`src/rtl/arm_pkg.sv`:
```
// Shared ARM condition-code definitions: NZCV bit positions and the 4-bit cond field
// encodings used by both the flag producer and the ID-stage condition checker.
package arm_pkg;

    localparam int N_BIT = 3;
    localparam int Z_BIT = 2;
    localparam int C_BIT = 1;
    localparam int V_BIT = 0;

    localparam logic [3:0] COND_EQ = 4'h0;
    localparam logic [3:0] COND_NE = 4'h1;
    localparam logic [3:0] COND_CS = 4'h2;
    localparam logic [3:0] COND_CC = 4'h3;
    localparam logic [3:0] COND_MI = 4'h4;
    localparam logic [3:0] COND_PL = 4'h5;
    localparam logic [3:0] COND_VS = 4'h6;
    localparam logic [3:0] COND_VC = 4'h7;
    localparam logic [3:0] COND_HI = 4'h8;
    localparam logic [3:0] COND_LS = 4'h9;
    localparam logic [3:0] COND_GE = 4'hA;
    localparam logic [3:0] COND_LT = 4'hB;
    localparam logic [3:0] COND_GT = 4'hC;
    localparam logic [3:0] COND_LE = 4'hD;
    localparam logic [3:0] COND_AL = 4'hE;

endpackage

```
`src/rtl/flag_scoreboard.sv`:
```
// Counts flag-writing instructions in flight between ID issue and EXE retire and
// decides whether a conditional instruction in ID must stall or can take bypassed flags.
module flag_scoreboard #(
    parameter int MAX_PENDING = 3,
    parameter int FORWARD     = 1,
    parameter int PEND_W      = 2
) (
    input  logic              clk,
    input  logic              rst,
    input  logic              id_issue_s,
    input  logic              id_needs_flags,
    input  logic              exe_valid,
    input  logic              exe_s,
    input  logic              exe_cond_pass,
    input  logic              msr_we,
    input  logic              flush,
    output logic              flags_hazard,
    output logic              bypass,
    output logic [PEND_W-1:0] pending,
    output logic              ovf_err
);

    logic [PEND_W-1:0] pending_q, pending_d;
    logic              ovf_q, ovf_d;
    logic              retire, issue, empty, at_max;

    always_comb begin
        retire = exe_valid & exe_s;
        empty  = (pending_q == '0);
        at_max = (pending_q == PEND_W'(MAX_PENDING));
        // Only the last outstanding writer can be bypassed; an MSR in the same cycle
        // makes the ALU merge stale, so it blocks forwarding.
        bypass = (FORWARD != 0) & retire & exe_cond_pass
                 & (pending_q == PEND_W'(1)) & ~msr_we;
        flags_hazard = id_needs_flags & ~empty & ~bypass;
        issue = id_issue_s & ~flags_hazard;

        pending_d = pending_q;
        ovf_d     = ovf_q;
        if (flush) begin
            pending_d = '0;
        end else if (issue && !retire) begin
            if (at_max) ovf_d = 1'b1;
            else        pending_d = pending_q + 1'b1;
        end else if (retire && !issue && !empty) begin
            pending_d = pending_q - 1'b1;
        end
    end

    always_ff @(posedge clk) begin
        if (rst) begin
            pending_q <= '0;
            ovf_q     <= 1'b0;
        end else begin
            pending_q <= pending_d;
            ovf_q     <= ovf_d;
        end
    end

    assign pending = pending_q;
    assign ovf_err = ovf_q;

endmodule

```
`src/rtl/status_register_unit.sv`:
```
// Architectural NZCV register: updated from EXE ALU results or MSR, and presented
// (optionally bypassed) to the ID-stage condition checker with stall control.
module status_register_unit
    import arm_pkg::*;
#(
    parameter int MAX_PENDING = 3,
    parameter int FORWARD     = 1,
    parameter int PEND_W      = 2
) (
    input  logic              clk,
    input  logic              rst,
    input  logic              id_issue_s,
    input  logic              id_needs_flags,
    input  logic              exe_valid,
    input  logic              exe_s,
    input  logic              exe_cond_pass,
    input  logic [3:0]        exe_flag_mask,
    input  logic [3:0]        alu_nzcv,
    input  logic              msr_we,
    input  logic [3:0]        msr_data,
    input  logic              flush,
    output logic [3:0]        status,
    output logic [3:0]        status_cc,
    output logic              flags_hazard,
    output logic [PEND_W-1:0] pending,
    output logic              ovf_err
);

    logic [3:0] status_q, status_d;
    logic [3:0] alu_merge;
    logic       bypass;

    // Per-flag select: masked bits take the ALU value, the rest keep the current flag.
    for (genvar gi = 0; gi < 4; gi++) begin : g_merge
        assign alu_merge[gi] = exe_flag_mask[gi] ? alu_nzcv[gi] : status_q[gi];
    end

    always_comb begin
        status_d = status_q;
        if (msr_we)
            status_d = msr_data;
        else if (exe_valid && exe_s && exe_cond_pass)
            status_d = alu_merge;
    end

    always_ff @(posedge clk) begin
        if (rst) status_q <= 4'b0000;
        else     status_q <= status_d;
    end

    flag_scoreboard #(
        .MAX_PENDING (MAX_PENDING),
        .FORWARD     (FORWARD),
        .PEND_W      (PEND_W)
    ) u_scoreboard (
        .clk            (clk),
        .rst            (rst),
        .id_issue_s     (id_issue_s),
        .id_needs_flags (id_needs_flags),
        .exe_valid      (exe_valid),
        .exe_s          (exe_s),
        .exe_cond_pass  (exe_cond_pass),
        .msr_we         (msr_we),
        .flush          (flush),
        .flags_hazard   (flags_hazard),
        .bypass         (bypass),
        .pending        (pending),
        .ovf_err        (ovf_err)
    );

    assign status    = status_q;
    assign status_cc = bypass ? alu_merge : status_q;

endmodule

```
`config.mk`:
```
export PLATFORM = ihp-sg13g2
export DESIGN_NAME = status_register_unit
export DESIGN_NICKNAME = d
export VERILOG_FILES = /design/src/rtl/arm_pkg.sv /design/src/rtl/flag_scoreboard.sv /design/src/rtl/status_register_unit.sv
export SDC_FILE = /design/constraint.sdc
export NUM_CORES = 1
export LEC_CHECK = 0
export ABC_AREA = 1
export BUFFER_PORTS_ARGS = -buffer_cell sg13g2_buf_2
export CORE_AREA = 18 18 81 84
export DETAILED_ROUTE_END_ITERATION = 10
export DIE_AREA = 0 0 99 102
export REMOVE_ABC_BUFFERS = 1
export SYNTH_ARGS = -nofsm -noshare
export SYNTH_HDL_FRONTEND = slang
export SYNTH_HIERARCHICAL = 1
export SYNTH_SLANG_ARGS = --single-unit
```
`constraint.sdc`:
```
create_clock -name clk -period 1 [get_ports clk]
set_input_delay 0.2 -clock clk [delete_from_list [all_inputs] [get_ports clk]]
set_output_delay 0.2 -clock clk [all_outputs]
set_load 0.005 [all_outputs]
```
Word level (Yosys, flattened, before mapping)
Cells that the tools add are included.
W data, S select, Z words.
{ "op_classes": {"reduce_logical": 14, "bitwise": 12, "muxes": 10, "eq_ne": 3, "addsub": 2} }
{ "op_table": {"columns": ["cell", "count"], "rows": [
  ["$mux W4", 3],
  ["$and A1 B1 Y1", 7],
  ["$mux W2", 3],
  ["$logic_and A1 B1 Y1", 5],
  ["$not A1 Y1", 5],
  ["$mux W1", 4],
  ["$reduce_bool A2 Y1", 2],
  ["$logic_not A1 Y1", 3],
  ["$reduce_and A3 Y1", 1],
  ["$add A2 B1 Y2 const B", 1],
  ["$eq A2 B1 Y1 const B", 1],
  ["$eq A2 B2 Y1 const B", 1],
  ["$logic_not A2 Y1", 1],
  ["$ne A2 B2 Y1 const B", 1],
  ["$reduce_and A2 Y1", 1],
  ["$reduce_or A2 Y1", 1],
  ["$sub A2 B1 Y2 const B", 1]
]} }
{ "word_totals": {"wordCells": 44, "register_bits": 7, "in_bits": 21, "out_inout_bits": 12} }

Depth between registers and ports, before layout
Gate-level depths: netlist of the first run.
{ "depth": {"ltp_word": 13, "mapped_depth": 9, "ltp_nobuf": 9} }

Hierarchy
The synthesis of the first run kept the hierarchy.
{ "by_module_without_submodules": {"columns": ["module", "seq_area_each_um2", "cells_each", "n_inst", "area_per_inst_um2"], "rows": [
  ["status_register_unit", 196.0, 55, 1, 602.4],
  ["flag_scoreboard", 147.0, 35, 1, 415.5]
]} }

Worst setup path before layout of the first run
Ideal clock, no wire load.
{ "synth_timing": {"path_kind": "reg2out", "start": "reg u_scoreboard.pending_q[0], in the netlist u_scoreboard/pending[0]", "end": "out status_cc[0]", "t_arrival_ps": 628, "t_required_ps": 800, "path_buffers": 0, "stages_incl_launch_ff": 7, "slack_ps": 172, "path_cell_list": "dfrbpq_1 -> nand2_1 -> nor2_2 -> nand2_2 -> inv_1 -> nand2_1 -> o21ai_1"} }
{ "synth_via": {"elab_chain_len": 4} }
{ "synth_lines": {"columns": ["item", "line", "text"], "rows": [
  ["from (decl)", "flag_scoreboard.sv:23", "logic [PEND_W-1:0] pending_q, pending_d;"],
  ["from (signal assigned)", "flag_scoreboard.sv:55", "pending_q <= pending_d;"],
  ["$eq A2 B1 Y1", "flag_scoreboard.sv:34", "& (pending_q == PEND_W'(1)) & ~msr_we;"],
  ["$and A1 B1 Y1 (2 in a row)", "flag_scoreboard.sv:34", null],
  ["via bypass", "status_register_unit.sv:31", "logic bypass;"],
  ["$mux W4", "status_register_unit.sv:72", "assign status_cc = bypass ? alu_merge : status_q;"],
  ["to (decl)", "status_register_unit.sv:23", "output logic [3:0] status_cc,"]
]} }
The timed path passes the listed nets, and every way through them passes these cells.

Worst setup path in the final report of the first run
{ "layout_timing": {"start": "reg u_scoreboard.pending_q[0], in the netlist u_scoreboard/pending[0]", "end": "out status_cc[2]"} }
Same word-level chain as after synthesis.

==> run_results.csv, run 1 <==
group,metric,value,unit
setup_path,cp-start-kind,"register",
yosys,yosysWarnings,4,
yosys,synth-seq-cells,7,
sta,finalHoldViolCount,0,
cts,cts_tree,"done",
routing,ant_nets,0,
floorplan,die-width,99,um
sta,finClkSkew,0.0702,ps
sta,timing.final.crit_share,0.994,
sta,maxSlewHeadroom,0.928,
yosys,netlist_instances,90,
routing,vias_per_cell,4.59,
yosys,synth_cell_type_count,15,
routing,drt-wirelength-per-cell,18.5,um
sta,fanout_violations,0,
floorplan,core.rowCount,17,
routing,highest_layer,"Metal4",
yosys,syn-cell-area,1020,um2
setup_path,max_stage_delay,190,ps
finish,final_cells,140,
routing,wl_metal3,931,um
finish,seq_area,347,um2
sta,layout_min_cycle_time,994,ps
placed_design,port_buffers,32,
pwr,power_density,434,nW/um2
setup_path,path_common_cell,"nand2_2",
routing,totalWireLength,2590,um
global_routing,grt_pass1_wl,4140,um
global_routing,grt_max_degree,9,
global_routing,antenna_found_initial,0,
run_status,status,"finished clean",
floorplan,start_util,0.254,
routing,vias,643,
yosys,seq_area_frac_synth,0.337,
sta,finalSetupViolations,0,
global_routing,grt.overflow.total,0,
sta,slew_violations,0,
finish,area.growth.synth_to_final,45.3,%
sta,rsz0062_at_grt,"true",
setup_path,end_kind,"output port",
placed_design,hpwl,2160,um
pwr,peakVddDrop,3460,uV
pwr,finalPower,641,uW
placed_design,gp_congestion,0.464,
floorplan,core_area,4010,um2
routing,drc,0,
sta,tightest_slew,180,ps
worst_hold_path,hp-class,"primary input to register",
setup_path,path_class,"register to output port",
placed_design,dpl.cell_count,135,
cts,cts_num_sinks,7,
sta,fmax,1.01,GHz
finish,diodes,0,
finish,drive_above_1_share,0.407,
routing,first_pass_iters,4,
cts,clk_latency,140,ps
cts,h-tree-depth,1,
floorplan,die-area,10100,um2
flow_run,maxCapViolations,0,
routing,wl_metal4,13,um
setup_path,crit_arrival,790,ps
setup_path,crit_fanout,8,
cts,cts-buffers-inserted,3,
routing,wl_metal2,1650,um
cts,ctsHoldBuffers,0,
finish,fin_util,0.369,
yosys,synth.avg_cell_area,11.3,um2
setup_path,crit_chain,"nand2_2 > nor2_2 > nand2_2 > inv_4 > nand2_1 > o21ai_1 > buf_2",
finish,n_fill_cell,285,
floorplan,n_tap_cell,0,
finish,nets,162,
sta,tns,0,ps
cts,cts-root-to-sink-buffers,2,
routing,drt-initial-drc-count,53,
setup_path,cp.required,800,ps
finish,multi_input_area,622,um2
cts,root_buffer,"buf_2",
global_routing,grtUsageTotal,0.0370,
floorplan,fp.dieH,102,um
floorplan,ios,33,
global_routing,grt_pass1_vias,700,
pwr,power.leakage,161,nW
setup_path,crit_slowest_cell,"dfrbpq_2",
cts,clk_pin_slew_worst_paths,50,ps
## what timing repair did
| action | CTS | global route |
|---|---|---|
| endpoints found under the setup margin | 4 | 7 |
| gates resized for setup | 3 | 9 |
| pin swaps | 0 | 3 |
| gates cloned | 0 | 0 |
| setup buffers | 0 | 1 |
## cell type report
type / instances / area share
clock buffer: 3 / 0.0184
clock inverter: 1 / 0.00368
inverter: 11 / 0.0466
multi-input combinational: 70 / 0.421
sequential: 7 / 0.234
tie: 7 / 0.0344
timing repair buffer: 41 / 0.242
## cells by family (layout without fill, tap and decap cells)
kind of cell,Yosys count,after routing,synth area share
DFF,7,7,0.337
other,2,7,0.0143
buffers and inverters,11,56,0.0606
AOI/OAI and AO/OA,10,10,0.0891
and+or+nand+nor,60,60,0.499
## worst max-delay path, delay by kind of cell, from the launching register on
kind	cells	cell delay [ps]
DFF	1	190
AOI/OAI and AO/OA	1	50
buffers and inverters	2	160
and+or+nand+nor	4	230
## routing by layer
metal | vias to the layer above | track usage
Metal5 | - | 0
Metal4 | 0 | 0
Metal3 | 5 | 0.0509
Metal2 | 261 | 0.102
Metal1 | 377 | -
## final timing paths
path              cells after the start                      end                    start  slack (ps)
setup reg to reg                      9  u_scoreboard/pending[1]  u_scoreboard/pending[0]          50
hold reg to reg                       2     u_scoreboard/ovf_err     u_scoreboard/ovf_err         290
setup / recovery                      7             status_cc[2]  u_scoreboard/pending[0]           6
hold / removal                        2     u_scoreboard/ovf_err                      rst         210
## cells in the mapped netlist (all sizes together)
cell type  instances  area, um2
tiehi              2       14.5
a21oi              2       18.1
nor2              11       87.1
nand3              7       63.5
o21ai              8       72.6
nor2b              8       76.2
inv               11       61.7
nand2             32        254
dfrbpq             7        343
nor3               1       16.3
nand4              1       10.9
## sequential cells by signal (all words and copies together), names as in the netlist
register and count:
u_scoreboard/pending 2, status 4, u_scoreboard/ovf_err 1
## power by group
part           total [mW]  internal [mW]  switching, mW
sequential          0.397          0.392        0.00500
combinational       0.121         0.0589         0.0622
clock               0.123         0.0621         0.0611
## layout by cell type, fill, tap and decap left out
master    netlist  routed
nor2b_1         7       7
nor2b_2         1       1
inv_4           0       1
nand2_2         6      10
buf_1           0       8
o21ai_1         8       8
nand3_1         7       7
buf_2           0      36
nor2_1          9       8
dfrbpq_2        0       2
nor2_2          2       3
nand4_1         1       1
dfrbpq_1        7       5
inv_1          10       9
a21oi_1         2       1
inv_2           1       2
nand2_1        26      22
tiehi           2       7
a21oi_2         0       1
nor3_2          1       1
## through the flow
step / setup WS (ps) / hold WS (ps) / cell area [um2]
after detailed placement: -6.67 / 286 / 1400
after global placement: 19.6 / 277 / 1400
after global routing: -69.4 / 214 / 1480
after floorplan: 172 / 256 / 1050
after CTS: 3.26 / 206 / 1440
final: 5.72 / 207 / 1480
No activity file was read; power rests on OpenSTA's default activity.
==> run 2: changes to the inputs <==
--- a/config.mk
+++ b/config.mk
@@ -13,5 +13,4 @@
 export REMOVE_ABC_BUFFERS = 1
 export SYNTH_ARGS = -nofsm -noshare
 export SYNTH_HDL_FRONTEND = slang
-export SYNTH_HIERARCHICAL = 1
 export SYNTH_SLANG_ARGS = --single-unit
==> run 2 against run 1 <==
  * The run now ends with setup timing unresolved
  * Total power shrank 1.0%
  * Final cell count fell by 10%
  * Critical path depth is the same
  * First-iteration DRC count down 42%
  * Area after synthesis is 9.8% lower
  * Count of clock-buffer cells in the layout is the same
  * Synthesized cell count shrank 19%
  * Utilization down 1.9 points
  * Die area unchanged
  * Critical path type unchanged
==> run_results.csv, run 2 <==
group,metric,value,unit
run_status,status,"complete, but fails checks",
run_status,violations,"setup timing",
cts,cts_num_sinks,7,
routing,wl_metal2,1440,um
flow_run,maxCapViolations,0,
cts,cts-buffers-inserted,3,
yosys,seq_area_frac_synth,0.374,
setup_path,crit_fanout,4,
placed_design,hpwl,2030,um
sta,finalSetupViolations,4,
cts,ctsHoldBuffers,0,
finish,drive_above_1_share,0.421,
setup_path,crit_slowest_cell,"dfrbpq_2",
global_routing,grt.overflow.total,0,
setup_path,path_common_cell,"buf_2",
routing,totalWireLength,2410,um
setup_path,crit_chain,"inv_2 > nor3_2 > nand2_2 > buf_2 > nor2_1 > a21oi_1 > buf_2",
yosys,synth_top_cell_by_area,"dfrbpq_1",
placed_design,pre_cts_slack,29.0,ps
routing,wl_metal4,21,um
routing,wl_metal3,954,um
cts,cts-root-to-sink-buffers,2,
worst_hold_path,hold_start,"rst",
yosys,yosysWarnings,1,
yosys,synth_comb_area_leader,"simple AND/OR/NAND/NOR gates",
routing,drt-initial-drc-count,31,
yosys,synth_compound_area_frac,0.172,
setup_path,end_kind,"output port",
floorplan,core_area,4010,um2
yosys,netlist_instances,73,
global_routing,grt_max_degree,7,
setup_path,ff2ff_setup_slack,40,ps
setup_path,r2r_start,"u_scoreboard.pending[0]",
setup_path,max_stage_delay,200,ps
cts,h-tree-depth,1,
floorplan,fp.dieH,102,um
placed_design,gp_congestion,0.519,
cts,clk_pin_slew_worst_paths,50,ps
finish,layout_common_cells,"37 x buf_2, 10 x inv_1, 10 x nor2_1",
routing,drc,0,
global_routing,antenna_found_initial,0,
floorplan,core.rowCount,17,
global_routing,grt_pass1_vias,645,
yosys,yosys.area_share.simple,0.372,
setup_path,cp-start-kind,"register",
finish,largest_register_ff_count,4,
pwr,power_density,453,nW/um2
yosys,synthTopCellsByCount,"12 x nor2_1, 10 x inv_1, 8 x nand2_1, 7 x dfrbpq_1, 6 x o21ai_1",
pwr,peakVddDrop,1720,uV
yosys,ys_top_cells_by_area,"dfrbpq_1 37%, nor2_1 9.5%, a221oi_1 6.3%",
yosys,synth.avg_cell_area,12.6,um2
yosys,synthMuxAreaShare,0,
global_routing,grtUsageTotal,0.0361,
worst_hold_path,holdPathEnd,"status[3]",
finish,final_common_cell,"buf_2",
routing,drt-wirelength-per-cell,19.2,um
sta,finalHoldViolCount,0,
sta,fanout_violations,0,
yosys,syn-cell-area,918,um2
cts,cts_tree,"done",
sta,timing.final.crit_share,1.03,
routing,ant_nets,0,
floorplan,ios,33,
floorplan,die-width,99,um
setup_path,cp_top_family,"simple AND/OR/NAND/NOR gates",
setup_path,r2r_end,"u_scoreboard.pending[0]",
worst_hold_path,hp-class,"primary input to register",
floorplan,n_tap_cell,0,
sta,layout_min_cycle_time,1030,ps
setup_path,rr_worst_depth,9,
yosys,netlist.area_leader.share,0.374,
routing,vias,589,
routing,vias_per_cell,4.67,
worst_hold_path,hold_path_depth,2,
placed_design,port_buffers,32,
finish,nets,148,
setup_path,critPathBufInv,3,
cts,root_buffer,"buf_2",
setup_path,cp.required,800,ps
yosys,synth_ff_type,"dfrbpq_1",
pwr,finalPower,635,uW
setup_path,crit_arrival,830,ps
cts,clk_latency,150,ps
sta,rsz0062_at_grt,"true",
setup_path,path_class,"register to output port",
sta,finClkSkew,0.0681,ps
routing,first_pass_iters,4,
sta,fmax,0.973,GHz
finish,diodes,0,
pwr,power.leakage,164,nW
global_routing,grt_pass1_wl,3870,um
finish,area.growth.synth_to_final,52.6,%
floorplan,start_util,0.229,
yosys,synth_most_common_cell,"nor2_1",
yosys,synth_xor_area_frac,0,
floorplan,die-area,10100,um2
yosys,synth-seq-cells,7,
yosys,synth_cell_type_count,17,
sta,slew_violations,0,
sta,tightest_slew,165,ps
sta,maxSlewHeadroom,0.934,
sta,setup_ws,-27.8,ps
-- run 2: cell count changes in the layout (fill, tap and decap cells not counted), moves of 2 or more --
cell	change
nor3_1	+5
nand3_1	-5
a221oi_1	+4
nor2b_1	-4
o21ai_1	-2
nor2_1	+2
nand2_2	-5
nand2_1	-14
a21oi_1	+2
-- run 2: through the flow --
stage / hold slack (ps) / setup TNS (ps) / util / area, um2 / std cells
2_1_floorplan: 256 / 0 / - / 947 / 78
3_3_place_gp: 291 / 0 / 0.321 / 1290 / 117
3_5_place_dp: 292 / 0 / 0.321 / 1290 / 117
4_1_cts: 216 / -82.1 / 0.346 / 1390 / 125
5_1_grt: 224 / -599 / 0.349 / 1400 / 126
6_report: 216 / -85.4 / 0.349 / 1400 / 126
-- run 2: final cells by class --
class                           count  area, um2
Sequential cell                     7        347
Timing Repair Buffer               44        397
Fill cell                         291       2610
Clock buffer                        3       27.2
Clock inverter                      1       5.44
Inverter                           10       56.2
Multi-Input combinational cell     54        517
Tie cell                            7       50.8
-- run 2: worst max-delay path by stage --
stage,from,end,slack [ps],cells past startpoint
2_1_floorplan,exe_s,u_scoreboard.pending[0],70,9
3_3_place_gp,exe_s,status_cc[2],40,8
3_5_place_dp,exe_s,status_cc[2],30,8
4_1_cts,u_scoreboard.pending[0],status_cc[1],-30,7
5_1_grt,u_scoreboard.pending[0],status_cc[1],-110,7
6_report,u_scoreboard.pending[0],status_cc[3],-30,7
-- run 2: cells by family (layout without fill, tap and decap cells) --
family	Yosys count	count (layout)
flip-flops	7	7
buffers and inverters	11	58
other	1	7
AND/OR/NAND/NOR	39	39
AO/OA/AOI/OAI	15	15
-- run 2: routing by layer --
metal / vias to the layer above / part of all wire / track usage
Metal4: 0 / 0.0087 / 0
Metal1: 346 / - / -
Metal2: 235 / 0.60 / 0.0931
Metal3: 8 / 0.40 / 0.0550
Metal5: - / 0 / 0
-- run 2: repair_timing --
item | CTS | global route
setup buffers | 4 | 1
pin swaps | 0 | 1
gates resized for setup | 10 | 1
endpoints found under the setup margin | 4 | 7
-- run 2: report_power, final --
part           switching, mW  total, mW  internal (mW)
sequential           0.00336      0.395          0.392
clock                 0.0639      0.126         0.0622
combinational         0.0560      0.114         0.0577
